### src/rtl/hex_pkg.sv
// Purpose : shared glyph table and nibble->segment helper for the hex scan display.
// Latency : none (constants and a pure function).
// Backpressure: none.
// Contents: seg_t (gfedcba, lit=1), SEG_OFF (all segments dark), GLYPH_TAB, hex_glyph().
package hex_pkg;

  typedef logic [6:0] seg_t;

  localparam seg_t SEG_OFF = 7'h00;

  // Packed so that entry k sits at bits [7*k +: 7]; listed F down to 0.
  localparam logic [16*7-1:0] GLYPH_TAB = {
    7'h71, 7'h79, 7'h5E, 7'h39, 7'h7C, 7'h77, 7'h6F, 7'h7F,
    7'h07, 7'h7D, 7'h6D, 7'h66, 7'h4F, 7'h5B, 7'h06, 7'h3F
  };

  function automatic seg_t hex_glyph(input logic [3:0] nib);
    return GLYPH_TAB[int'(nib) * 7 +: 7];
  endfunction

endpackage

### src/rtl/hex_scan_display_if.sv
// Purpose : bundles the control-side inputs and board-side outputs of the hex scan display.
// Latency : n/a (wires only).
// Backpressure: none; the display always accepts loads.
// Ports   : iEN/iLOAD/iDATA/iDP/iBLANK_LZ from control logic; oHEX/oHEX_DP/oDIG/oFRAME to pins.
interface hex_scan_display_if #(
  parameter int N_DIGITS = 4
);
  logic                    iEN;
  logic                    iLOAD;
  logic [4*N_DIGITS-1:0]   iDATA;
  logic [N_DIGITS-1:0]     iDP;
  logic                    iBLANK_LZ;
  logic [6:0]              oHEX;
  logic                    oHEX_DP;
  logic [N_DIGITS-1:0]     oDIG;
  logic                    oFRAME;

  // Control logic that feeds the display.
  modport master (
    output iEN, iLOAD, iDATA, iDP, iBLANK_LZ,
    input  oHEX, oHEX_DP, oDIG, oFRAME
  );

  // The display driver itself.
  modport slave (
    input  iEN, iLOAD, iDATA, iDP, iBLANK_LZ,
    output oHEX, oHEX_DP, oDIG, oFRAME
  );
endinterface

### src/rtl/hex_seg_decode.sv
// Purpose : combinational hex nibble -> 7-segment glyph, active-high (lit = 1).
// Latency : 0 cycles.
// Backpressure: none.
// Ports   : nib_i (4-bit value), seg_o ({g,f,e,d,c,b,a}).
module hex_seg_decode
  import hex_pkg::*;
(
  input  logic [3:0] nib_i,
  output seg_t       seg_o
);

  assign seg_o = hex_glyph(nib_i);

endmodule

### src/rtl/hex_scan_display.sv
// Purpose : time-multiplexed N-digit 7-segment driver with double-buffered data,
//           leading-zero blanking and per-slot dead time before each digit enable.
// Latency : iLOAD takes effect at the next frame boundary (same cycle if loaded on oFRAME);
//           segments are registered and settle at slot start, digit enable follows BLANK_CYC later.
// Backpressure: none; every iLOAD is accepted, last load in a frame wins.
// Ports   : iCLK, iRST (async active-high); bus = slave side of hex_scan_display_if.
module hex_scan_display
  import hex_pkg::*;
#(
  parameter int N_DIGITS    = 4,
  parameter int SCAN_DIV    = 50000,
  parameter int BLANK_CYC   = 2,
  parameter bit SEG_ACT_LOW = 1'b1,
  parameter bit DIG_ACT_LOW = 1'b1
) (
  input  logic                iCLK,
  input  logic                iRST,
  hex_scan_display_if.slave   bus
);

  localparam int PW = (SCAN_DIV > 1) ? $clog2(SCAN_DIV) : 1;
  localparam int IW = (N_DIGITS > 1) ? $clog2(N_DIGITS) : 1;
  localparam int BW = 5 * N_DIGITS;   // {nibbles, dps}

  localparam logic [PW-1:0] PRE_LAST  = PW'(SCAN_DIV - 1);
  localparam logic [PW-1:0] PRE_BLANK = PW'(BLANK_CYC);
  localparam logic [IW-1:0] IDX_LAST  = IW'(N_DIGITS - 1);

  logic [PW-1:0]       pre_q, pre_d;
  logic [IW-1:0]       idx_q, idx_d;
  logic [BW-1:0]       pend_q, pend_d;
  logic [BW-1:0]       act_q, act_d;
  seg_t                seg_q, seg_d;
  logic                dp_q, dp_d;
  logic [N_DIGITS-1:0] dig_q, dig_d;

  logic                wrap;
  logic                frame;
  logic [3:0]          sel_nib;
  logic                sel_dp;
  logic                sel_lz;
  logic                zero_above;
  seg_t                glyph;

  // Counters and buffers.
  always_comb begin
    wrap  = (pre_q == PRE_LAST);
    frame = wrap && (idx_q == IDX_LAST);
    pre_d = wrap ? '0 : pre_q + 1'b1;
    idx_d = idx_q;
    if (wrap) begin
      idx_d = (idx_q == IDX_LAST) ? '0 : idx_q + 1'b1;
    end
    // pend_d already carries a same-cycle load, so a load on the boundary
    // goes straight to the active buffer as well as to pending.
    pend_d = bus.iLOAD ? {bus.iDATA, bus.iDP} : pend_q;
    act_d  = frame ? pend_d : act_q;
  end

  // Select the digit that will be current next cycle, so the registered
  // segments line up with idx at slot start. Walking from the top digit
  // down lets zero_above track "this and every higher nibble is zero".
  always_comb begin
    sel_nib    = 4'h0;
    sel_dp     = 1'b0;
    sel_lz     = 1'b0;
    zero_above = 1'b1;
    dig_d      = '0;
    for (int k = N_DIGITS - 1; k >= 0; k--) begin
      zero_above = zero_above && (act_d[N_DIGITS + 4*k +: 4] == 4'h0);
      if (idx_d == IW'(k)) begin
        sel_nib  = act_d[N_DIGITS + 4*k +: 4];
        sel_dp   = act_d[k];
        sel_lz   = zero_above && (k != 0);
        dig_d[k] = bus.iEN && (pre_d >= PRE_BLANK);
      end
    end
  end

  hex_seg_decode u_dec (
    .nib_i (sel_nib),
    .seg_o (glyph)
  );

  // Blanking only darkens the segments; the decimal point stays honoured.
  always_comb begin
    seg_d = (bus.iBLANK_LZ && sel_lz) ? SEG_OFF : glyph;
    dp_d  = sel_dp;
  end

  always_ff @(posedge iCLK or posedge iRST) begin
    if (iRST) begin
      pre_q  <= '0;
      idx_q  <= '0;
      pend_q <= '0;
      act_q  <= '0;
      seg_q  <= SEG_OFF;
      dp_q   <= 1'b0;
      dig_q  <= '0;
    end else begin
      pre_q  <= pre_d;
      idx_q  <= idx_d;
      pend_q <= pend_d;
      act_q  <= act_d;
      seg_q  <= seg_d;
      dp_q   <= dp_d;
      dig_q  <= dig_d;
    end
  end

  // Polarity is applied last so reset levels are always the dark/off level.
  assign bus.oHEX    = SEG_ACT_LOW ? ~seg_q : seg_q;
  assign bus.oHEX_DP = SEG_ACT_LOW ? ~dp_q  : dp_q;
  assign bus.oDIG    = DIG_ACT_LOW ? ~dig_q : dig_q;
  assign bus.oFRAME  = frame;

endmodule

### src/flat_wrapper.sv
// flat-port wrapper written by rule: the top's interface ports become plain ports
module hex_scan_display_flat import hex_pkg::*;
#(
  parameter int N_DIGITS    = 4,
  parameter int SCAN_DIV    = 50000,
  parameter int BLANK_CYC   = 2,
  parameter bit SEG_ACT_LOW = 1'b1,
  parameter bit DIG_ACT_LOW = 1'b1
)
  (iCLK, iRST, bus_iEN, bus_iLOAD, bus_iDATA, bus_iDP, bus_iBLANK_LZ, bus_oHEX, bus_oHEX_DP, bus_oDIG, bus_oFRAME);
  hex_scan_display_if #(.N_DIGITS(N_DIGITS)) bus_i ();
  input  logic iCLK;
  input  logic iRST;
  input wire logic [$bits(bus_i.iEN)-1:0] bus_iEN;
  input wire logic [$bits(bus_i.iLOAD)-1:0] bus_iLOAD;
  input wire logic [$bits(bus_i.iDATA)-1:0] bus_iDATA;
  input wire logic [$bits(bus_i.iDP)-1:0] bus_iDP;
  input wire logic [$bits(bus_i.iBLANK_LZ)-1:0] bus_iBLANK_LZ;
  output wire logic [$bits(bus_i.oHEX)-1:0] bus_oHEX;
  output wire logic [$bits(bus_i.oHEX_DP)-1:0] bus_oHEX_DP;
  output wire logic [$bits(bus_i.oDIG)-1:0] bus_oDIG;
  output wire logic [$bits(bus_i.oFRAME)-1:0] bus_oFRAME;
  assign bus_i.iEN = bus_iEN;
  assign bus_i.iLOAD = bus_iLOAD;
  assign bus_i.iDATA = bus_iDATA;
  assign bus_i.iDP = bus_iDP;
  assign bus_i.iBLANK_LZ = bus_iBLANK_LZ;
  assign bus_oHEX = bus_i.oHEX;
  assign bus_oHEX_DP = bus_i.oHEX_DP;
  assign bus_oDIG = bus_i.oDIG;
  assign bus_oFRAME = bus_i.oFRAME;
  hex_scan_display #(.N_DIGITS(N_DIGITS), .SCAN_DIV(SCAN_DIV), .BLANK_CYC(BLANK_CYC), .SEG_ACT_LOW(SEG_ACT_LOW), .DIG_ACT_LOW(DIG_ACT_LOW)) u_core (.iCLK(iCLK), .iRST(iRST), .bus(bus_i));
endmodule
### config.mk
export PLATFORM = asap7
export DESIGN_NAME = hex_scan_display_flat
export DESIGN_NICKNAME = d
export VERILOG_FILES = /design/src/rtl/hex_pkg.sv /design/src/rtl/hex_scan_display_if.sv /design/src/rtl/hex_seg_decode.sv /design/src/rtl/hex_scan_display.sv /design/src/flat_wrapper.sv
export SDC_FILE = /design/constraint.sdc
export NUM_CORES = 1
export LEC_CHECK = 0
export BUFFER_PORTS_ARGS = -buffer_cell BUFx3_ASAP7_75t_R
export CAP_MARGIN = 20
export CORE_MARGIN = 1.5
export CORE_UTILIZATION = 50
export CORNER = BC
export DETAILED_ROUTE_END_ITERATION = 12
export HOLD_SLACK_MARGIN = 6.0
export PLACE_DENSITY = 0.71
export SYNTH_ARGS = -nofsm -noshare
export SYNTH_HDL_FRONTEND = slang
export SYNTH_SLANG_ARGS = --single-unit
### constraint.sdc
# times in ps, capacitances in fF
create_clock -name iCLK -period 840 [get_ports iCLK]
set_clock_uncertainty 10 [all_clocks]
set_input_delay 126 -clock iCLK [delete_from_list [all_inputs] [get_ports iCLK]]
set_output_delay 126 -clock iCLK [all_outputs]
set_load 1 [all_outputs]
==> qor.yml, run 1 <==
place:
  place_area_um2: 60.5
  gp_congestion: 0.558
  port_buffers: 37
  dp_hpwl_um: 690
drt:
  ant_nets: 0
  drcViolationCount: 0
  drt-initial-drc-count: 116
  wirelength_um: 945
  post_drt_wl_per_cell_um: 1.80
  vias_per_cell: 6.68
  vias: 3500
  firstDrtPassIters: 4
timing:
  period_share_pct: 47.0
  rsz0062_at_grt: "no"
  setup-violations-final: 0
  layout_min_cycle_time_ps: 395
  slew_headroom_pct: 26.8
  finalHoldViolCount: 0
  tightest_slew_ps: 234
  fin_setup_tns_ps: 0
  max_freq_mhz: 2530
  fin_hold_ws_ps: 32.9
  slew_violations: 0
floorplan:
  pin_count: 38
  num_rows: 37
  die_area_um2: 179
  initial_utilization_pct: 52.1
  fp.dieH_um: 13.4
  core_area_um2: 103
  die_w_um: 13.4
global_route:
  grt_first_pass_wirelength_mm: 1.56
  gr-usage-all-layers_pct: 6.67
  grt_max_degree: 71
  grt_pass1_vias: 3287
  grt_overflow: 0
pwr:
  leakage_nw: 32.3
  power.share.clock_pct: 43.7
  seq_power_share_pct: 46.9
  p_sw_share_pct: 29.7
  irDropWorstVdd_mv: 1.54
  p_comb_share_pct: 9.4
  powerDensity_nw_per_um2: 3020
  p_int_mw: 0.132
  power.net_switching_mw: 0.0561
clock_tree:
  root_buffer: "BUFx2"
  cts.sinks: 70
  numCtsBuffers: 9
  cts_buffer_depth: 2
  hold_buffers: 0
  path_clk_slew_ps: 24
  clk_latency_ps: 47
  post-cts-setup-buffers: 0
  tritoncts: "done"
  cts_htree_levels: 3
  cts_resized: 0
job:
  maxCapViolCount: 0
finish:
  post_route_cells_drive_above_1_share_pct: 32.0
  fin_nets: 471
  mostFrequentLayoutCells: "70 x DFFASRHQNx1, 70 x TIEHIx1, 38 x NAND2x1, 37 x BUFx3, 29 x OA21x2"
  utilization_pct: 60.6
  num_antenna_cells: 0
  area_growth_syn_to_layout_pct: 16.3
  stdcell_area_um2: 62.5
logic_synthesis:
  synthFlopType: "DFFASRHQNx1"
  synth_cell_types: 35
  syn_inst: 344
  synth-seq-cells: 70
  synth_area_per_cell_um2: 0.156
  synth-async-reset-ratio_pct: 100
  synth_area_um2: 53.7
  yosys_warnings: 1
  ys_seq_area_share_pct: 49.4
worst_setup_path:
  criticalPathCategory: "reg -> reg"
  worstSetupStartpointType: "flop"
  cp.arrival_ps: 419
  cp-end-kind: "flop"
  crit_required_ps: 864
  cp_max_fo: 18
outcome:
  status: "finished clean"
worst_hold_path:
  hp-class: "reg -> reg"
[cell type report]
cell class	instances	area (µm²)
clock inverters	2	0.160
multi-input cells	234	24.5
clock buffers	13	1.37
repair buffers	39	3.70
well taps	74	2.16
inverters	22	0.977
flip-flops and latches	70	26.5
tie cells	70	3.06
fillers	560	40.6
[per-layer routing]
metal | track usage (%) | up-vias | routed length [µm]
M1 | - | 1320 | -
M3 | 13.3 | 175 | 480
M4 | 1.89 | 44 | 71
M5 | 2.99 | 0 | 38
M6 | 0 | 0 | 0
M7 | 0 | - | 0
M2 | 14.5 | 1961 | 354
[through the flow]
stage / std cells / power [mW] / setup WS (ps)
finish: 524 / 0.188 / 445
global route: 524 / 0.195 / 433
CTS: 522 / 0.190 / 367
detailed placement: 507 / 0.109 / 372
global placement: 507 / 0.109 / 377
floorplan: 413 / 0.104 / 500
[cells in the mapped netlist (all sizes together), types with 3 or more instances]
library cell  instances  area (µm²)
OR3                  13        1.14
AOI221                3       0.612
AO221                 4       0.598
XNOR2                 4       0.642
BUF                  17        1.65
NOR2                 23        2.01
AND5                  3       0.350
AND2                 21        1.84
INV                  22       0.962
OR4                  12        1.22
OR5                   4       0.467
AO32                  3       0.350
OAI21                10        1.17
OA21                 29        2.96
NAND2                40        3.62
OA211                 7       0.816
OR2                  10       0.875
AND3                  6       0.525
XOR2                  8        1.28
DFFASRHQN            70        26.5
AO21                 21        1.84
[power by group through the flow]
| stage | combinational (mW) | clock (mW) | sequential [mW] |
|---|---|---|---|
| global route | 0.0188 | 0.0880 | 0.0887 |
| global placement | 0.0175 | 0 | 0.0911 |
| CTS | 0.0176 | 0.0838 | 0.0885 |
| detailed placement | 0.0175 | 0 | 0.0912 |
| floorplan | 0.0127 | 0 | 0.0912 |
| finish | 0.0177 | 0.0823 | 0.0885 |
[flip-flops by register name, indices dropped and copies added (netlist names)]
| signal | cells |
|---|---|
| u_core.act_q | 20 |
| u_core.pend_q | 20 |
| u_core.pre_q | 16 |
| u_core.seg_q | 7 |
| u_core.dig_q | 4 |
| u_core.idx_q | 2 |
| u_core.dp_q | 1 |
[critical path, stage by stage, from the launching register on]
cell and delay [ps]:
DFFASRHQNx1 60, OR4x1 52, OR4x1 55, OR3x1 41, BUFx12f 22, NAND2x1 9
OA21x2 18, AO221x1 47, OR2x2 28, OA211x2 19, OA21x2 16
[logic make-up (layout without fill, tap and decap cells)]
logic type	after synthesis	count (layout)	synth area share, %
xor gates and xnor gates	12	12	3.58
and+or+nand+nor	136	136	23.5
DFF	70	70	49.4
AOI/OAI and AO/OA	85	85	18.3
adders and majority gates	1	1	0.244
buffers and inverters	39	76	4.86
other	1	70	0.0815
[final timing paths]
kind	slack, ps	cells after the start	startpoint	endpoint
min in group asynchronous	113	2	iRST	u_core.act_q[3]
max in group asynchronous	654	2	iRST	u_core.pre_q[12]
max reg2reg	445	10	u_core.pre_q[0]	u_core.seg_q[3]
max	445	10	u_core.pre_q[0]	u_core.seg_q[3]
min	33	0	u_core.pre_q[0]	u_core.pre_q[0]
min reg2reg	33	0	u_core.pre_q[0]	u_core.pre_q[0]
(Power assumes the default switching activity.)
==> run 2, diff against run 1 <==
- clock period: 840 -> 390 ps (I/O delays scaled with it)
==> run 2 against run 1 <==
Cell count rose by 1.5%. Combinational power up 120%. Power is 110% higher. Via count grew 2.1%. Cell area is 0.75% higher. Sequential share of layout area is 0.31 points lower. Fmax rose by 6.4%. Clock power increased by 110%. Setup slack worse by 430 ps. Register-to-register slack worse by 430 ps. Sequential power is 120% higher. Hold slack worse by 22 ps. Critical endpoint unchanged. Largest cell class unchanged.
==> qor.yml, run 2 (same netlist as run 1, synthesis figures left out) <==
timing:
  fin_setup_tns_ps: 0
  finalHoldViolCount: 0
  setup_ws_ps: 19.2
  slew_violations: 0
  rsz0062_at_grt: "no"
  max_freq_mhz: 2700
  setup-violations-final: 0
  tightest_slew_ps: 231
  period_share_pct: 95.1
  slew_headroom_pct: 27.7
  layout_min_cycle_time_ps: 371
place:
  dp_hpwl_um: 705
  gp_congestion: 0.553
  port_buffers: 37
  post-place-ws_ps: 26.2
worst_setup_path:
  cp-end-kind: "flop"
  cp.arrival_ps: 406
  criticalPathCategory: "reg -> reg"
  cp_max_fo: 26
  worstSetupStartpointType: "flop"
  crit_required_ps: 425
floorplan:
  pin_count: 38
  fp.dieH_um: 13.4
  num_rows: 37
  core_area_um2: 103
  initial_utilization_pct: 52.1
  die_w_um: 13.4
  die_area_um2: 179
global_route:
  grt_first_pass_wirelength_mm: 1.57
  grt_pass1_vias: 3353
  grt_overflow: 0
  gr-usage-all-layers_pct: 6.69
  grt_max_degree: 71
outcome:
  status: "finished clean"
drt:
  post_drt_wl_per_cell_um: 1.79
  ant_nets: 0
  wirelength_um: 952
  firstDrtPassIters: 4
  wl_m2_um: 363
  vias: 3575
  drcViolationCount: 0
  vias_per_cell: 6.72
  drt-initial-drc-count: 118
  route.m3.wl_um: 489
  wl_m4_um: 65
pwr:
  power.share.clock_pct: 43.2
  p_int_mw: 0.272
  powerDensity_nw_per_um2: 6410
  leakage_nw: 32.1
  p_comb_share_pct: 9.6
  power.net_switching_mw: 0.131
  seq_power_share_pct: 47.2
  p_sw_share_pct: 32.5
  irDropWorstVdd_mv: 2.31
clock_tree:
  cts.sinks: 70
  numCtsBuffers: 9
  cts_htree_levels: 3
  hold_buffers: 0
  cts_buffer_depth: 2
  post-cts-setup-buffers: 0
  tritoncts: "done"
  clk_latency_ps: 48
  path_clk_slew_ps: 28
  root_buffer: "BUFx2"
  cts_resized: 0
finish:
  fin_nets: 478
  post_route_cells_drive_above_1_share_pct: 33.2
  reg_top3: "u_core.act_q: 20 flops, u_core.pend_q: 20 flops, u_core.pre_q: 16 flops"
  area_growth_syn_to_layout_pct: 17.2
  num_antenna_cells: 0
  fillerInstances: 545
  mostFrequentLayoutCells: "70 x DFFASRHQNx1, 70 x TIEHIx1, 42 x BUFx3, 38 x NAND2x1, 29 x OA21x2"
worst_hold_path:
  hp-class: "in -> reg"
job:
  maxCapViolCount: 0
## run 2: critical path, cell delays in order, from the launching register on
cell and delay, ps:
DFFASRHQNx1 60, OR4x1 51, OR4x1 35, OR3x1 23
BUFx3 31, NAND2x2 30, AOI221x1 45, OR3x1 31
OA211x2 27, OA21x2 17
## run 2: power by group through the flow
| stage | Combinational (mW) | Clock [mW] | Sequential [mW] |
|---|---|---|---|
| 2_1_floorplan | 0.0274 | 0 | 0.196 |
| 3_3_place_gp | 0.0375 | 0 | 0.196 |
| 3_5_place_dp | 0.0377 | 0 | 0.196 |
| 4_1_cts | 0.0378 | 0.177 | 0.191 |
| 5_1_grt | 0.0412 | 0.188 | 0.191 |
| 6_report | 0.0387 | 0.174 | 0.191 |
## run 2: routing by layer
metal  vias to the layer above  GRT usage [%]  share of wire (%)
M7                           -              0                  0
M6                           0              0                  0
M5                           0           2.42                3.5
M4                          35           2.11                6.8
M3                         173           13.8                 51
M2                        2032           14.4                 38
M1                        1335              -                  -
## run 2: final cells by class
cell class | count | area, µm² | share of cell area [%]
Clock buffer | 11 | 1.06 | 1.69
Clock inverter | 5 | 0.671 | 1.07
Inverter | 22 | 0.977 | 1.55
Multi-Input combinational cell | 234 | 24.5 | 38.9
Sequential cell | 70 | 26.5 | 42.2
Tap cell | 74 | 2.16 | 3.43
Tie cell | 70 | 3.06 | 4.86
Timing Repair Buffer | 46 | 3.97 | 6.30
## run 2: per-stage QoR
| stage | cell area, µm² | cells | hold WS (ps) | utilization, % | power [mW] |
|---|---|---|---|---|---|
| after CTS | 62.7 | 528 | 9.05 | 60.8 | 0.406 |
| after global placement | 60.9 | 512 | 34.1 | 59.1 | 0.234 |
| after global routing | 62.9 | 532 | 6.08 | 61.1 | 0.420 |
| after detailed placement | 60.9 | 512 | 35.4 | 59.1 | 0.234 |
| after floorplan | 56.7 | 413 | 32.0 | - | 0.224 |
| final | 62.9 | 532 | 10.8 | 61.1 | 0.404 |
## run 2: worst paths after layout
| path | from | to | slack [ps] | cells past startpoint |
|---|---|---|---|---|
| min | bus_iDATA[13] | u_core.pend_q[17] | 11 | 2 |
| min in group asynchronous | iRST | u_core.dig_q[0] | 43 | 2 |
| max in group asynchronous | iRST | u_core.act_q[7] | 273 | 2 |
| max reg2reg | u_core.pre_q[0] | u_core.seg_q[3] | 19 | 9 |
| min reg2reg | u_core.pre_q[0] | u_core.pre_q[0] | 32 | 0 |
| max | u_core.pre_q[0] | u_core.seg_q[3] | 19 | 9 |
==> run 3, diff against run 2 <==
- PLACE_DENSITY: 0.71 -> 0.73
- SLEW_MARGIN: default -> 20
- clock period: 390 -> 300 ps (I/O delays scaled with it)
==> run 3 against run 2 <==
The flow now finishes with violations (setup timing). Cell count rose by 14%. Clock-buffer cell count fell by 2. Power rose by 27%. Critical endpoint is now u_core.seg_q[0]. Largest cell class unchanged. Highest routed layer unchanged.
==> qor.yml, run 3 (same netlist as run 1, synthesis figures left out) <==
timing:
  slew_headroom_pct: 61.0
  finalHoldViolCount: 0
  tightest_slew_ps: 125
  setup-violations-final: 8
  setup_ws_ps: -1.94
  layout_min_cycle_time_ps: 302
  period_share_pct: 101
  rsz0062_at_grt: "yes"
  max_freq_mhz: 3310
  slew_violations: 0
worst_setup_path:
  rrSetupSlack_ps: -2
  cp_max_fo: 13
  reg2reg_depth: 11
  crit_required_ps: 326
  r2r-end: "u_core.seg_q[0]"
  worstReg2RegStart: "u_core.pre_q[0]"
  worstSetupStartpointType: "flop"
  criticalPathCategory: "reg -> reg"
  cp.arrival_ps: 328
  cp-end-kind: "flop"
global_route:
  gr-usage-all-layers_pct: 7.03
  grt_util_m3_pct: 14.7
  grt_overflow: 0
  use_m4_pct: 1.62
  top_usage_layer: "M2"
  grt_first_pass_wirelength_mm: 1.65
  grt_pass1_vias: 3590
  grt_max_degree: 40
  grt_use_m2_pct: 15.1
clock_tree:
  cts.sinks: 70
  clk_latency_ps: 49
  cts_htree_levels: 3
  root_buffer: "BUFx2"
  tritoncts: "done"
  path_clk_slew_ps: 31
  numCtsBuffers: 9
  cts_buffer_depth: 2
floorplan:
  initial_utilization_pct: 52.1
  die_w_um: 13.4
  die_area_um2: 179
  num_rows: 37
  core_area_um2: 103
  fp.dieH_um: 13.4
  pin_count: 38
worst_hold_path:
  whs_path_depth: 5
  worstHoldStart: "bus_iDATA[15]"
  hold_end: "u_core.pend_q[19]"
  hp-class: "in -> reg"
place:
  dp_hpwl_um: 743
  gp_congestion: 0.563
  post-place-ws_ps: -3.31
  place_area_um2: 64.2
  port_buffers: 37
finish:
  fillerInstances: 504
  num_antenna_cells: 0
  reg_top3: "u_core.act_q: 20 flops, u_core.pend_q: 20 flops, u_core.pre_q: 16 flops"
  area_growth_syn_to_layout_pct: 29.2
  mostFrequentLayoutCells: "80 x BUFx3, 70 x DFFASRHQNx1, 70 x TIEHIx1, 44 x BUFx2, 37 x NAND2x1"
  stdcell_area_um2: 69.4
  fin_nets: 553
  final_common_cell: "BUFx3"
  post_route_cells_drive_above_1_share_pct: 43.7
  utilization_pct: 67.3
drt:
  drt-initial-drc-count: 112
  wl_m2_um: 356
  vias_per_cell: 6.33
  wirelength_um: 995
  drcViolationCount: 0
  post_drt_wl_per_cell_um: 1.64
  ant_nets: 0
  route.m3.wl_um: 519
  wl_m4_um: 76
  firstDrtPassIters: 3
  vias: 3840
pwr:
  leakage_nw: 40.3
  powerDensity_nw_per_um2: 7400
  irDropWorstVdd_mv: 3.40
job:
  maxCapViolCount: 0
outcome:
  violations: "setup timing"
  status: "finished, violations left"
run 3: changes by cell type in the layout (fill, tap and decap cells not counted), sizes merged:
cell,delta
BUF,+73
INV,+2
run 3: worst max-delay path, stage by stage (launching register included):
cell,delay [ps]
DFFASRHQNx1,47
OR4x1,32
OR4x1,30
OR3x2,32
BUFx6f,21
BUFx3,18
NAND2x1,7
OA21x2,18
OR4x1,13
AO211x2,25
AND2x2,16
AND3x1,17
run 3: worst max-delay path by stage:
stage          cells past startpoint             start               to  slack (ps)
2_1_floorplan                     12   u_core.pre_q[0]  u_core.seg_q[3]         -40
3_3_place_gp                      10   u_core.pre_q[3]  u_core.seg_q[4]          -2
3_5_place_dp                      12  u_core.pre_q[14]  u_core.seg_q[0]          -3
4_1_cts                           11   u_core.pre_q[3]  u_core.seg_q[0]        -0.7
5_1_grt                           11   u_core.pre_q[0]  u_core.dig_q[2]          -9
6_report                          11   u_core.pre_q[0]  u_core.seg_q[0]          -2
run 3: area by class of cell:
class                      count  area [µm²]  area share [%]
sequential                    70        26.5            38.3
multi-input combinational    234        24.7            35.6
timing repair buffer         121        10.4            15.0
tie                           70        3.06            4.41
tap                           74        2.16            3.11
inverter                      22       0.977            1.41
clock inverter                 7       0.875            1.26
clock buffer                   9       0.656           0.946
run 3: where the power goes:
part / internal, mW / total [mW] / leakage, nW / switching (mW)
logic: 0.0274 / 0.0605 / 31.7 / 0.0331
clock network: 0.0593 / 0.206 / 0.909 / 0.146
registers: 0.244 / 0.247 / 7.69 / 0.00363
run 3: metrics by stage:
step | TNS [ps] | total power [mW] | hold slack [ps] | instances
after floorplan | -304 | 0.291 | 32.0 | 413
after global placement | -3.50 | 0.305 | 35.6 | 548
after detailed placement | -9.38 | 0.305 | 35.7 | 548
after CTS | -0.732 | 0.514 | 6.05 | 591
after global routing | -77.9 | 0.534 | 12.9 | 607
final | -6.60 | 0.513 | 16.5 | 607
run 3: timing repair:
item	CTS	global route
endpoints found under the setup margin	11	11
setup buffers	5	3
hold buffers	22	13
pin swaps	9	5
resized for setup	11	1
hold endpoints to repair	20	16
run 3: layer usage:
metal | vias to the layer above | share of wire (%)
M7 | - | 0
M6 | 0 | 0
M5 | 0 | 4.1
M4 | 36 | 7.6
M3 | 208 | 52
M2 | 2111 | 36
M1 | 1485 | -
